==> config.mk <==
export PLATFORM = ihp-sg13g2
export DESIGN_NAME = instr_fetch
export DESIGN_NICKNAME = d
export VERILOG_FILES = /design/src/rtl/fetch_pkg.sv /design/src/rtl/fetch_fifo.sv /design/src/rtl/instr_fetch.sv
export SDC_FILE = /design/constraint.sdc
export NUM_CORES = 1
export LEC_CHECK = 0
export BUFFER_PORTS_ARGS = -buffer_cell sg13g2_buf_2
export CAP_MARGIN = 25
export CORE_AREA = 18 18 182 250
export CTS_CLUSTER_SIZE = 6
export DETAILED_ROUTE_END_ITERATION = 12
export DIE_AREA = 0 0 200 268
export PLACE_DENSITY = 0.64
export RECOVER_POWER = 50
export SKIP_LAST_GASP = 1
export SYNTH_ARGS = -nofsm -noshare
export SYNTH_HDL_FRONTEND = slang
export SYNTH_HIERARCHICAL = 1
export SYNTH_SLANG_ARGS = --single-unit
==> constraint.sdc <==
create_clock -name clk -period 2.69 [get_ports clk]
set_clock_uncertainty 0.1 [all_clocks]
set_input_delay 0.807 -clock clk [delete_from_list [all_inputs] [get_ports clk]]
set_output_delay 0.807 -clock clk [all_outputs]
set_load 0.02 [all_outputs]
==> src/rtl/fetch_pkg.sv <==
// Shared types and constants for the instruction fetch front end.
// The HALT state only exists when FETCH_HALT_EN is defined.
package fetch_pkg;

    localparam int unsigned          INSTR_W    = 32;
    localparam logic [INSTR_W-1:0]   PC_STEP    = 32'd4;
    // csrrwi x0, 0, 31: program-end marker
    localparam logic [INSTR_W-1:0]   HALT_INSTR = 32'h000F_D073;

`ifdef FETCH_HALT_EN
    typedef enum logic [1:0] {StWaitLoad, StRun, StHalt} fetch_state_e;
`else
    typedef enum logic [1:0] {StWaitLoad, StRun} fetch_state_e;
`endif

    typedef struct packed {
        logic [INSTR_W-1:0] pc;
        logic [INSTR_W-1:0] instr;
    } fetch_entry_t;

endpackage

==> src/rtl/fetch_fifo.sv <==
// Small synchronous FIFO of {pc, instr} between fetch and decode.
// Flush wins over push; a push while full is accepted only with a pop.
module fetch_fifo
    import fetch_pkg::*;
#(
    parameter int unsigned DEPTH = 2
) (
    input  logic                   clk,
    input  logic                   rstn,
    input  logic                   push,
    input  logic [INSTR_W-1:0]     push_pc,
    input  logic [INSTR_W-1:0]     push_instr,
    input  logic                   pop,
    input  logic                   flush,
    output logic                   full,
    output logic                   empty,
    output logic [$clog2(DEPTH):0] count,
    output logic [INSTR_W-1:0]     head_pc,
    output logic [INSTR_W-1:0]     head_instr
);

    localparam int unsigned PtrW = $clog2(DEPTH);
    localparam int unsigned CntW = PtrW + 1;

    fetch_entry_t    mem_q [DEPTH];
    fetch_entry_t    head;
    logic [PtrW-1:0] wr_ptr_q, rd_ptr_q;
    logic [CntW-1:0] count_q;
    logic            do_push, do_pop;

    assign full    = (count_q == CntW'(DEPTH));
    assign empty   = (count_q == '0);
    assign count   = count_q;
    assign do_pop  = pop & ~empty;
    assign do_push = push & (~full | do_pop);

    assign head       = mem_q[rd_ptr_q];
    assign head_pc    = head.pc;
    assign head_instr = head.instr;

    // Storage, pointers and occupancy; flush empties without touching storage.
    always_ff @(posedge clk or negedge rstn) begin
        if (!rstn) begin
            wr_ptr_q <= '0;
            rd_ptr_q <= '0;
            count_q  <= '0;
            for (int i = 0; i < int'(DEPTH); i++) begin
                mem_q[i] <= '0;
            end
        end else if (flush) begin
            wr_ptr_q <= '0;
            rd_ptr_q <= '0;
            count_q  <= '0;
        end else begin
            if (do_push) begin
                mem_q[wr_ptr_q] <= '{pc: push_pc, instr: push_instr};
                wr_ptr_q        <= wr_ptr_q + 1'b1;
            end
            if (do_pop) begin
                rd_ptr_q <= rd_ptr_q + 1'b1;
            end
            count_q <= count_q + CntW'(do_push) - CntW'(do_pop);
        end
    end

endmodule

==> src/rtl/instr_fetch.sv <==
// Instruction fetch front end: waits for the loader, streams sequential reads
// from RESET_PC into a small FIFO, and handles PC redirects.
// Optional feature macro: FETCH_HALT_EN (stop fetching on the halt marker).
module instr_fetch
    import fetch_pkg::*;
#(
    parameter logic [31:0] RESET_PC = 32'h0,
    parameter int unsigned DEPTH    = 2
) (
    input  logic        clk,
    input  logic        rstn,
    input  logic        load_done,
    output logic        imem_re,
    output logic [31:0] imem_addr,
    input  logic [31:0] imem_rdata,
    input  logic        redirect_valid,
    input  logic [31:0] redirect_pc,
    output logic        out_valid,
    input  logic        out_ready,
    output logic [31:0] out_instr,
    output logic [31:0] out_pc,
    output logic        halted
);

    localparam int unsigned       CntW         = $clog2(DEPTH) + 1;
    localparam int unsigned       OccW         = CntW + 1;
    localparam logic [INSTR_W-1:0] ResetPcAlign = RESET_PC & ~32'h3;

    fetch_state_e       state_q, state_d;
    logic [INSTR_W-1:0] pc_q, pc_d;
    logic               inflight_q;
    logic [INSTR_W-1:0] inflight_pc_q;
    logic               redirect_take, pop, fifo_push, fifo_full, fifo_empty;
    logic               halt_hit, space_ok;
    logic [CntW-1:0]    fifo_count;
    logic [OccW-1:0]    occupancy;
    logic               unused_full;

    assign out_valid     = ~fifo_empty;
    assign pop           = out_valid & out_ready;
    assign redirect_take = redirect_valid & (state_q != StWaitLoad);
    // A response arriving in a redirect cycle belongs to the old path.
    assign fifo_push     = inflight_q & ~redirect_take;
    assign imem_addr     = pc_q;
    assign unused_full   = fifo_full;

`ifdef FETCH_HALT_EN
    assign halt_hit = fifo_push & (imem_rdata == HALT_INSTR);
`else
    assign halt_hit = 1'b0;
`endif

    // Entries that will occupy the FIFO after this edge, before any new issue.
    assign occupancy = OccW'(fifo_count) + OccW'(inflight_q) - OccW'(pop);
    assign space_ok  = (occupancy < OccW'(DEPTH));

    // FSM state register.
    always_ff @(posedge clk or negedge rstn) begin
        if (!rstn) begin
            state_q <= StWaitLoad;
        end else begin
            state_q <= state_d;
        end
    end

    // FSM next-state logic.
    always_comb begin
        state_d = state_q;
        case (state_q)
            StWaitLoad: if (load_done) state_d = StRun;
            StRun: begin
`ifdef FETCH_HALT_EN
                if (halt_hit) state_d = StHalt;
`endif
            end
`ifdef FETCH_HALT_EN
            StHalt: if (redirect_take) state_d = StRun;
`endif
            default: state_d = StWaitLoad;
        endcase
    end

    // FSM outputs: read strobe and halt indication.
    always_comb begin
        imem_re = 1'b0;
        halted  = 1'b0;
        if ((state_q == StRun) && !redirect_take && !halt_hit && space_ok) begin
            imem_re = 1'b1;
        end
`ifdef FETCH_HALT_EN
        halted = (state_q == StHalt);
`endif
    end

    // Fetch PC: redirect target, else advance on each issued read.
    always_comb begin
        pc_d = pc_q;
        if (redirect_take) begin
            pc_d = redirect_pc & ~32'h3;
        end else if (imem_re) begin
            pc_d = pc_q + PC_STEP;
        end
    end

    // PC and single outstanding-read tracking.
    always_ff @(posedge clk or negedge rstn) begin
        if (!rstn) begin
            pc_q          <= ResetPcAlign;
            inflight_q    <= 1'b0;
            inflight_pc_q <= '0;
        end else begin
            pc_q       <= pc_d;
            inflight_q <= imem_re;
            if (imem_re) begin
                inflight_pc_q <= pc_q;
            end
        end
    end

    fetch_fifo #(
        .DEPTH (DEPTH)
    ) u_fifo (
        .clk        (clk),
        .rstn       (rstn),
        .push       (fifo_push),
        .push_pc    (inflight_pc_q),
        .push_instr (imem_rdata),
        .pop        (pop),
        .flush      (redirect_take),
        .full       (fifo_full),
        .empty      (fifo_empty),
        .count      (fifo_count),
        .head_pc    (out_pc),
        .head_instr (out_instr)
    );

endmodule

==> metrics.sh, run 1 <==
GR-TOTAL-OVERFLOW=0
NUMBER_OF_BUFFERS_INSERTED_DURING_CLOCK_TREE_SYNTHESIS=49
AREA.GROWTH.SYNTH_TO_FINAL_PCT=18.54
NET-SWITCHING-POWER_uW=1912
INITIAL_ANTENNA_VIOLATION_COUNT=0
TOT_GR_TRACK_USE_PCT=8.034
ANT_NETS=0
DPL-INSTANCE-AREA_MM2=0.01835
WORST_SLEW_MARGIN_REL_PCT=78.82
CTS_BUFFER_DEPTH=3
LAYOUT_COMMON_CELLS='mux2_1, dfrbpq_1, buf_2, buf_1, o21ai_1'
RESULT_OF_THE_RUN='complete, but fails checks'
SINK_COUNT_OF_THE_CLOCK_TREE=194
DRC_ERRORS=0
DRTITER0DRC=381
WORSTHOLDPATHTYPE='reg2reg'
DIE_H_UM=268
IO_BUFFER_COUNT=162
CRITICAL_PATH_CLASS='in2out'
HTREE_LEVELS=5
LAYOUT_COMMONEST_CELL='mux2_1'
PD_CELLS_mW_PER_MM2=484.1
CRITPATHREQUIREDTIME_NS=1.78
LAYOUT_SETUP_WS_NS=0.2949
POWER_LEAKAGE_uW=1.260
HPWLAFTERDP_MM=25.24
MAPPEDNETLISTAREA_MM2=0.01670
CRITPATHMAXFANOUT=4
CTS_SETUP_BUFFERS=0
MEAN_INSTANCE_SIZE_IN_THE_SYNTHESIZED_NETLIST_UM2=23.03
TAPCELLCOUNT=0
TIGHTEST_SLEW_NS=0.5311
REPORT.FINAL.HOLD_VIOL_COUNT=0
INITIAL_CORE_UTILIZATION_PCT=44.24
PIN_COUNT_OF_THE_BIGGEST_NET_ENTERING_GLOBAL_ROUTING=17
FINAL.SETUP.TNS_NS=0
P_INT_uW=7668
DRV_FANOUT=1
NUMBER_OF_PINS_WITH_NEGATIVE_MAX_SLEW_SLACK_IN_THE_FINAL_REPORT=0
FINALWORSTPATHREQUIREDPERIOD_NS=2.395
CLOCK_TREE_FROM_TRITONCTS='built'
WIRELENGTH_MM=32.59
FIN_AREA_MM2=0.01979
WORST_PATH_LARGEST_CELL_DELAY_NS=0.17
CRIT_PATH_CELL_TRACE='buf_2 > nand2b_1 > inv_1 > nand3b_1 > nand4_1 > inv_1 > buf_2'
CP_DATA_ARRIVAL_TIME_NS=1.49
DETAILROUTE.VIA_COUNT=6363
COMB_POWER_SHARE_PCT=16.4
INSERTION_DELAY_NS=0.37
DIE_AREA_MM2=0.05360
SHARE_OF_FINAL_LAYOUT_STANDARD_CELLS_STRONGER_THAN_DRIVE_STRENGTH_1_PCT=20.30
DRT-VIAS-PER-INSTANCE=6.331
POWER.SHARE.SEQUENTIAL_PCT=56.1
POST_SYNTH_INST_COUNT=725
PERIOD_SHARE_PCT=89.04
FIN_CELLS=1005
WL_PER_CELL_UM=32.42
DIE_X_UM=200
CTS.CLK_SLEW.WORST_PATHS_NS=0.03
FMAX_MHz=417.5
NUMPLACEDINSTANCES=954
DR.PASS1.ITERS=4
CP-END-KIND='output pin'
CLOCK-ROOT-BUFFER='buf_8'
CPMAXSTAGEDELAYCELL='nand3b_1'
NUMBER_OF_GLOBAL_ROUTE_VIAS_BEFORE_REPAIR=6984
REG2REG_SETUP_SLACK_NS=0.70
HOLDBUFCOUNTCTS=0
START_KIND='input port'
SETUP_VIOL=0
POST_CTS_RESIZED=0
FAILED_CHECKS='max-fanout violations'
NETSWITCHINGFRACTION_PCT=19.95
GRT_FIRST_PASS_WIRELENGTH_MM=49.28
DESIGN.FINAL.NETS=1074
RSZ_0062_RAISED_AFTER_GLOBAL_ROUTING='false'
MAX-VDD-IR-DROP_mV=4.861
SYNTHESIS.YOSYS.WARNINGS=4
CLOCKPOWERSHARE_PCT=27.5
BOUNDARYPINS=168
MAXCAPVIOLATIONS=0
GP_CONGESTION=0.5460
DPL_WORST_SLACK_NS=0.3091
NUM_ANTENNA_CELLS=0
NUM_ROWS=61
CORE_REGION_AREA_MM2=0.03774
==> registers in the layout, summed over array words and instances, names as in the netlist <==
register,cells
imem_addr,30
inflight_pc_q,30
inflight_q,1
state_q,1
u_fifo/count,2
u_fifo/mem_q,128
u_fifo/rd_ptr_q,1
u_fifo/wr_ptr_q,1
==> worst max-delay path, delay by kind of cell <==
family | cells | cell delay [ns]
and+or+nand+nor | 3 | 0.39
buffers and inverters | 4 | 0.29
==> worst paths after layout <==
path | from | to | cells past startpoint
hold / removal | inflight_pc_q[30]$_DFFE_PN0P_ | inflight_pc_q[30]$_DFFE_PN0P_ | 2
min in group asynchronous | rstn | u_fifo/mem_q[40]$_DFFE_PN0P_ | 2
setup / recovery | out_ready | imem_re | 7
max in group asynchronous | rstn | u_fifo/mem_q[52]$_DFFE_PN0P_ | 4
hold reg to reg | inflight_pc_q[30]$_DFFE_PN0P_ | inflight_pc_q[30]$_DFFE_PN0P_ | 2
setup reg to reg | u_fifo/count[1]$_DFF_PN0_ | u_fifo/mem_q[123]$_DFFE_PN0P_ | 9
==> area by class of cell <==
| type | instances | area, um^2 |
|---|---|---|
| tie cells | 7 | 50.80 |
| flip-flops and latches | 194 | 9504 |
| repair buffers | 268 | 2232 |
| multi-input cells | 466 | 6389 |
| clock buffers | 49 | 1504 |
| fillers | 2048 | 17950 |
| clock inverters | 2 | 10.89 |
| inverters | 19 | 103.4 |
==> per-stage QoR <==
| stage | hold WS (ns) | total power (uW) | util (%) |
|---|---|---|---|
| floorplan | 0.1726 | 6370 | - |
| global placement | 0.1850 | 7003 | 48.63 |
| detailed placement | 0.1918 | 7028 | 48.63 |
| CTS | 0.1983 | 9678 | 52.65 |
| global route | 0.2150 | 9964 | 52.44 |
| finish | 0.1949 | 9581 | 52.44 |
==> routing by layer <==
layer / vias up / global-route usage [%] / routed length (um)
Metal1: 3341 / - / -
Metal2: 2903 / 19.20 / 16680
Metal3: 119 / 13.29 / 15050
Metal4: 0 / 0.1607 / 852
Metal5: - / 0 / 0
==> power by group through the flow <==
| stage | Sequential [uW] | Combinational (uW) | Clock (uW) |
|---|---|---|---|
| finish | 5370 | 1580 | 2640 |
| global route | 5450 | 1730 | 2790 |
| CTS | 5380 | 1630 | 2670 |
| detailed placement | 5410 | 1620 | 0 |
| global placement | 5400 | 1600 | 0 |
| floorplan | 5330 | 1050 | 0 |
Note: power is estimated with default switching activity, not from simulation.
==> run 2: changes to the inputs <==
--- a/config.mk
+++ b/config.mk
@@ -13,6 +13,7 @@
 export DIE_AREA = 0 0 200 268
 export PLACE_DENSITY = 0.64
 export RECOVER_POWER = 50
+export REMOVE_ABC_BUFFERS = 1
 export SKIP_LAST_GASP = 1
 export SYNTH_ARGS = -nofsm -noshare
 export SYNTH_HDL_FRONTEND = slang
==> run 2 against run 1 <==
Count of clock-buffer cells in the layout did not move. The flow still finishes with violations (max-fanout violations). Critical path depth unchanged. Largest cell class unchanged. Worst hold slack better by 0.00060 ns. Fmax is 3.7% lower. Non-clock buffer count grew 1. Register-to-register slack worse by 0.16 ns. Power fell by 0.25%.
==> metrics.sh, run 2 (synthesis gave the netlist of run 1 again) <==
RESULT_OF_THE_RUN='complete, but fails checks'
FAILED_CHECKS='max-fanout violations'
BOUNDARYPINS=168  # unchanged
NUM_ROWS=61  # unchanged
CP_DATA_ARRIVAL_TIME_NS=1.58  # +0.09 ns
TIGHTEST_SLEW_NS=0.6103  # +0.07920 ns
WORST_PATH_LARGEST_CELL_DELAY_NS=0.20  # +0.03 ns
WORST_SLEW_MARGIN_REL_PCT=75.66  # -3.2 points
MAXCAPVIOLATIONS=0  # unchanged
LAYOUT_COMMONEST_CELL='mux2_1'
POST_CTS_RESIZED=0  # unchanged
SETUP_VIOL=0  # unchanged
DIE_H_UM=268  # unchanged
REPORT.FINAL.HOLD_VIOL_COUNT=0  # unchanged
FIN_CELLS=1006  # +0.10%
WL_PER_CELL_UM=31.58  # -2.6%
PD_CELLS_mW_PER_MM2=482.7  # -0.28%
CRITICAL_PATH_CLASS='in2out'
WORSTHOLDPATHTYPE='reg2reg'
NUMPLACEDINSTANCES=955  # +0.10%
DPL-INSTANCE-AREA_MM2=0.01837  # about the same
NET-SWITCHING-POWER_uW=1889  # -1.2%
CP-END-KIND='output pin'
ANT_NETS=0  # unchanged
INITIAL_ANTENNA_VIOLATION_COUNT=0  # unchanged
DRT-VIAS-PER-INSTANCE=6.231  # -1.6%
NUMBER_OF_GLOBAL_ROUTE_VIAS_BEFORE_REPAIR=6723  # -3.7%
FINAL.SETUP.TNS_NS=0  # unchanged
CLOCKPOWERSHARE_PCT=27.4  # about the same
LAYOUT_COMMON_CELLS='mux2_1, dfrbpq_1, buf_2, buf_1, o21ai_1'
DR.PASS1.ITERS=4  # unchanged
DESIGN.FINAL.NETS=1075  # +0.093%
FIN_AREA_MM2=0.01980  # about the same
PIN_COUNT_OF_THE_BIGGEST_NET_ENTERING_GLOBAL_ROUTING=17  # unchanged
NUM_ANTENNA_CELLS=0  # unchanged
CRITPATHTOPFAMILY='simple AND/OR/NAND/NOR gates'
POWER.SHARE.SEQUENTIAL_PCT=56.2  # about the same
HOLDBUFCOUNTCTS=0  # unchanged
POWER_LEAKAGE_uW=1.260  # about the same
GR-TOTAL-OVERFLOW=0  # unchanged
CLOCK_TREE_FROM_TRITONCTS='built'
DIE_AREA_MM2=0.05360  # unchanged
SHARE_OF_FINAL_LAYOUT_STANDARD_CELLS_STRONGER_THAN_DRIVE_STRENGTH_1_PCT=19.78  # -0.52 points
LARGEST_REGISTER='u_fifo/mem_q'
MAX-VDD-IR-DROP_mV=7.640  # +57%
FMAX_MHz=402.2  # -3.7%
PERIOD_SHARE_PCT=92.44  # +3.4 points
TAPCELLCOUNT=0  # unchanged
START_KIND='input port'
CPMAXSTAGEDELAYCELL='nand3b_1'
CTS_SETUP_BUFFERS=0  # unchanged
GRT_FIRST_PASS_WIRELENGTH_MM=48.43  # -1.7%
NETSWITCHINGFRACTION_PCT=19.76  # -0.19 points
HPWLAFTERDP_MM=24.97  # -1.1%
FINALWORSTPATHREQUIREDPERIOD_NS=2.487  # +0.09147 ns
LARGEST_REG_FLOPS=128  # unchanged
CORE_REGION_AREA_MM2=0.03774  # unchanged
REG2REG_SETUP_SLACK_NS=0.54  # -0.16 ns
CTS.CLK_SLEW.WORST_PATHS_NS=0.03  # about the same
CLOCK-ROOT-BUFFER='buf_8'
NUMBER_OF_BUFFERS_INSERTED_DURING_CLOCK_TREE_SYNTHESIS=49  # unchanged
CTS_BUFFER_DEPTH=3  # unchanged
HTREE_LEVELS=5  # unchanged
CP_NUM_BUF_INV=4  # unchanged
GP_CONGESTION=0.5216  # -4.5%
COMB_POWER_SHARE_PCT=16.4  # about the same
RSZ_0062_RAISED_AFTER_GLOBAL_ROUTING='false'
SINK_COUNT_OF_THE_CLOCK_TREE=194  # unchanged
DETAILROUTE.VIA_COUNT=6268  # -1.5%
DRTITER0DRC=280  # -27%
INITIAL_CORE_UTILIZATION_PCT=44.24  # unchanged
CRITPATHREQUIREDTIME_NS=1.78  # about the same
TOT_GR_TRACK_USE_PCT=7.879  # -0.16 points
CRITPATHMAXFANOUT=8  # +4
DRC_ERRORS=0  # unchanged
DRV_FANOUT=1  # unchanged
NUMBER_OF_PINS_WITH_NEGATIVE_MAX_SLEW_SLACK_IN_THE_FINAL_REPORT=0  # unchanged
AREA.GROWTH.SYNTH_TO_FINAL_PCT=18.57  # about the same
P_INT_uW=7667  # about the same
IO_BUFFER_COUNT=162  # unchanged
CRIT_PATH_CELL_TRACE='buf_2 > nand2b_1 > inv_1 > nand3b_1 > nand4_1 > inv_1 > buf_2'
INSERTION_DELAY_NS=0.37  # about the same
WORST_HOLD_MARGIN_NS=0.1955  # +0.0006030 ns
WIRELENGTH_MM=31.77  # -2.5%
DIE_X_UM=200  # unchanged
run 2: changes by cell type in the layout (fill, tap and decap cells not counted):
cell	previous run	this run
buf_1	118	123
buf_2	149	141
buf_4	0	5
buf_8	34	33
nor3_1	9	10
nor3_2	2	1
run 2: power by group through the flow:
stage          clock [uW]  combinational [uW]  sequential, uW
6_report             2610                1570            5370
5_1_grt              2780                1720            5460
4_1_cts              2650                1620            5390
3_5_place_dp            0                1610            5420
3_3_place_gp            0                1590            5400
2_1_floorplan           0                1040            5330
run 2: stage by stage:
step | utilization, % | power [uW] | worst slack, ns
2_1_floorplan | - | 6366 | -1.615
3_3_place_gp | 48.66 | 6992 | 0.2476
3_5_place_dp | 48.66 | 7029 | 0.2146
4_1_cts | 52.68 | 9660 | 0.2100
5_1_grt | 52.46 | 9953 | 0.1187
6_report | 52.46 | 9557 | 0.2035
run 2: worst paths after layout:
kind                                                       to  cells after the start                           from
worst max-delay path                                  imem_re                      7                      out_ready
worst min-delay path            inflight_pc_q[27]$_DFFE_PN0P_                      2  inflight_pc_q[27]$_DFFE_PN0P_
worst max register to register  u_fifo/mem_q[108]$_DFFE_PN0P_                      8      u_fifo/count[0]$_DFF_PN0_
worst min register to register  inflight_pc_q[27]$_DFFE_PN0P_                      2  inflight_pc_q[27]$_DFFE_PN0P_
max in group asynchronous       inflight_pc_q[10]$_DFFE_PN0P_                      4                           rstn
min in group asynchronous        u_fifo/mem_q[28]$_DFFE_PN0P_                      2                           rstn
run 2: layer usage:
metal	vias to the layer above	wire, um	track usage (%)
Metal3	52	13540	11.91
Metal4	0	194	0
Metal2	2866	18050	20.38
Metal1	3350	-	-
Metal5	-	0	0
run 2: cell type report:
cell class,instances,area (um^2)
Timing Repair Buffer,269,2244
Tie cell,7,50.80
Clock inverter,2,10.89
Inverter,19,103.4
Multi-Input combinational cell,466,6381
Fill cell,2034,17940
Clock buffer,49,1504
Sequential cell,194,9504
run 2: worst register-to-register path, stage by stage (launching register included):
cell and delay, ns:
dfrbpq_1 0.24, nor2_1 0.08, nand2b_1 0.15, inv_1 0.16
o21ai_1 0.16, nor3_1 0.51, buf_4 0.29, buf_1 0.16
mux2_1 0.19
==> run 3: changes to the inputs <==
==> constraint.sdc (replaced) <==
create_clock -name clk -period 2.92 [get_ports clk]
set_clock_uncertainty 0.1 [all_clocks]
set_input_delay 0.876 -clock clk [delete_from_list [all_inputs] [get_ports clk]]
set_output_delay 0.876 -clock clk [all_outputs]
set_load 0.02 [all_outputs]
==> run 3 against run 2 <==
The flow still finishes with violations (max-fanout violations). Via count up 0.13%. Register-to-register slack gained 0.25 ns. First-iteration DRC count increased by 2.9%.
==> metrics.sh, run 3 (synthesis gave the netlist of run 1 again) <==
RESULT_OF_THE_RUN='complete, but fails checks'
FAILED_CHECKS='max-fanout violations'
NUMBER_OF_PINS_WITH_NEGATIVE_MAX_SLEW_SLACK_IN_THE_FINAL_REPORT=0  # unchanged
CP_NUM_BUF_INV=4  # unchanged
POST_CTS_RESIZED=0  # unchanged
CRIT_PATH_END='imem_re'
INSERTION_DELAY_NS=0.37  # about the same
NUMBER_OF_BUFFERS_INSERTED_DURING_CLOCK_TREE_SYNTHESIS=49  # unchanged
POWER.SHARE.SEQUENTIAL_PCT=56.1  # about the same
TIGHTEST_SLEW_NS=0.6463  # +0.03594 ns
GR-TOTAL-OVERFLOW=0  # unchanged
MAXCAPVIOLATIONS=0  # unchanged
DIE_AREA_MM2=0.05360  # unchanged
WL_METAL3_MM=13.65  # +0.83%
DR.PASS1.ITERS=4  # unchanged
HPWLAFTERDP_MM=24.92  # -0.19%
LAYOUT_COMMON_CELLS='mux2_1, dfrbpq_1, buf_2, buf_1, buf_8'
PIN_COUNT_OF_THE_BIGGEST_NET_ENTERING_GLOBAL_ROUTING=17  # unchanged
GP_CONGESTION=0.5213  # about the same
CLOCK_TREE_FROM_TRITONCTS='built'
NUM_ANTENNA_CELLS=0  # unchanged
WIRELENGTH_MM=32.10  # +1.0%
CRITPATHTOPFAMILY='buffers and inverters'
WORST_PATH_LARGEST_CELL_DELAY_NS=0.19  # about the same
DIE_X_UM=200  # unchanged
CRIT_PATH_CELL_TRACE='buf_2 > nand2b_1 > inv_1 > nand3b_1 > nand4_1 > inv_1 > buf_2'
FIN_CELLS=999  # -0.70%
DIE_H_UM=268  # unchanged
NUM_ROWS=61  # unchanged
DESIGN.FINAL.NETS=1068  # -0.65%
MAX-VDD-IR-DROP_mV=4.458  # -42%
DETAILROUTE.VIA_COUNT=6276  # +0.13%
REG2REG_FROM='u_fifo/count[1]$_DFF_PN0_'
AREA.GROWTH.SYNTH_TO_FINAL_PCT=18.86
DRT-VIAS-PER-INSTANCE=6.282  # +0.83%
LAYOUT_COMMONEST_CELL='mux2_1'
DPL_WORST_SLACK_NS=0.3043  # +0.08967 ns
WL_PER_CELL_UM=32.14  # +1.7%
HOLDBUFCOUNTCTS=0  # unchanged
NET-SWITCHING-POWER_uW=1758  # -6.9%
NETSWITCHINGFRACTION_PCT=19.92  # +0.16 points
CRITICAL_PATH_CLASS='in2out'
CPMAXSTAGEDELAYCELL='nand3b_1'
PD_CELLS_mW_PER_MM2=444.7  # -7.9%
P_INT_uW=7066  # -7.8%
POWER_LEAKAGE_uW=1.252  # -0.60%
START_KIND='input port'
DRV_FANOUT=1  # unchanged
INITIAL_CORE_UTILIZATION_PCT=44.24  # unchanged
SETUP_VIOL=0  # unchanged
COMB_POWER_SHARE_PCT=16.4  # about the same
WORST-R2R-CELL-COUNT=8  # unchanged
ANT_NETS=0  # unchanged
WORSTHOLDSTART='inflight_pc_q[20]$_DFFE_PN0P_'
CTS_BUFFER_DEPTH=3  # unchanged
INITIAL_ANTENNA_VIOLATION_COUNT=0  # unchanged
CTS.CLK_SLEW.WORST_PATHS_NS=0.03  # about the same
LARGEST_REGISTER='u_fifo/mem_q'
FINALWORSTPATHREQUIREDPERIOD_NS=2.622
WORSTHOLDPATHTYPE='reg2reg'
CLOCK-ROOT-BUFFER='buf_8'
CP-END-KIND='output pin'
DRC_ERRORS=0  # unchanged
REG2REG_SETUP_SLACK_NS=0.79  # +0.25 ns
CRITPATHREQUIREDTIME_NS=1.94  # +0.16 ns
HTREE_LEVELS=5  # unchanged
REPORT.FINAL.HOLD_VIOL_COUNT=0  # unchanged
FMAX_MHz=381.4
PERIOD_SHARE_PCT=89.79
SHARE_OF_FINAL_LAYOUT_STANDARD_CELLS_STRONGER_THAN_DRIVE_STRENGTH_1_PCT=20.42  # +0.64 points
TOT_GR_TRACK_USE_PCT=7.982  # +0.10 points
LAYOUT_SETUP_WS_NS=0.2981  # +0.09459 ns
FILLCELLCOUNT=2075  # +2.0%
NUMPLACEDINSTANCES=948  # -0.73%
NUMBER_OF_GLOBAL_ROUTE_VIAS_BEFORE_REPAIR=6854  # +1.9%
IO_BUFFER_COUNT=162  # unchanged
SINK_COUNT_OF_THE_CLOCK_TREE=194  # unchanged
RSZ_0062_RAISED_AFTER_GLOBAL_ROUTING='false'
CORE_REGION_AREA_MM2=0.03774  # unchanged
LARGEST_REG_FLOPS=128  # unchanged
BOUNDARYPINS=168  # unchanged
GRT_FIRST_PASS_WIRELENGTH_MM=49.00  # +1.2%
CP_STARTPOINT='out_ready'
WORST_SLEW_MARGIN_REL_PCT=74.23  # -1.4 points
CP_DATA_ARRIVAL_TIME_NS=1.65  # +0.07 ns
DRTITER0DRC=288  # +2.9%
CRITPATHMAXFANOUT=8  # unchanged
TAPCELLCOUNT=0  # unchanged
FF_LATCH_AREA_MM2=0.009504  # unchanged
MULTI_INPUT_COMB_AREA_MM2=0.006378  # about the same
CTS_SETUP_BUFFERS=0  # unchanged
NUMBER_OF_STAGES_ON_THE_WORST_SETUP_PATH=7  # unchanged
WIRE_LENGTH_ON_METAL2_MM=17.63  # -2.3%
CLOCKPOWERSHARE_PCT=27.5  # about the same
METAL4ROUTEDLENGTH_UM=826  # +330%
CRIT-REG2REG-CAPTURE='u_fifo/mem_q[127]$_DFFE_PN0P_'
-- run 3: worst min-delay path, cell delays in order, from the launching register on --
cell and delay, ns:
dfrbpq_1 0.19, nand2_1 0.04, o21ai_1 0.04
-- run 3: worst min-delay path by stage --
stage | end | slack (ns) | cells after the start
after floorplan | inflight_pc_q[10]$_DFFE_PN0P_ | 0.17 | 2
after global placement | inflight_pc_q[22]$_DFFE_PN0P_ | 0.18 | 2
after detailed placement | inflight_pc_q[22]$_DFFE_PN0P_ | 0.19 | 2
after CTS | inflight_pc_q[22]$_DFFE_PN0P_ | 0.20 | 2
after global routing | inflight_pc_q[20]$_DFFE_PN0P_ | 0.21 | 2
final | inflight_pc_q[20]$_DFFE_PN0P_ | 0.20 | 2
-- run 3: per-layer routing --
layer	up-vias	share of wire [%]	GRT usage (%)
Metal1	3325	-	-
Metal2	2865	55	20.56
Metal3	86	43	12.13
Metal4	0	2.6	0
Metal5	-	0	0
-- run 3: power by group through the flow --
stage               registers [uW]  clock network (uW)  logic (uW)
global placement              4970                   0        1470
CTS                           4960                2460        1490
detailed placement            4990                   0        1480
finish                        4950                2430        1450
global route                  5030                2590        1590
floorplan                     4910                   0         956
-- run 3: final cells by class --
class	instances	area share (%)
Multi-Input combinational cell	466	32.13
Inverter	19	0.5211
Clock buffer	49	7.578
Sequential cell	194	47.88
Timing Repair Buffer	262	11.57
Tie cell	7	0.2560
Clock inverter	2	0.05485
-- run 3: metrics by stage --
| step | utilization, % | hold slack [ns] | instance area [um^2] | TNS, ns | total power, uW |
|---|---|---|---|---|---|
| floorplan | - | 0.1726 | 16050 | -119.74 | 5865 |
| global placement | 48.78 | 0.1837 | 18410 | 0 | 6442 |
| detailed placement | 48.78 | 0.1906 | 18410 | 0 | 6478 |
| CTS | 52.80 | 0.1979 | 19930 | 0 | 8918 |
| global route | 52.59 | 0.2070 | 19850 | 0 | 9202 |
| finish | 52.59 | 0.1954 | 19850 | 0 | 8825 |
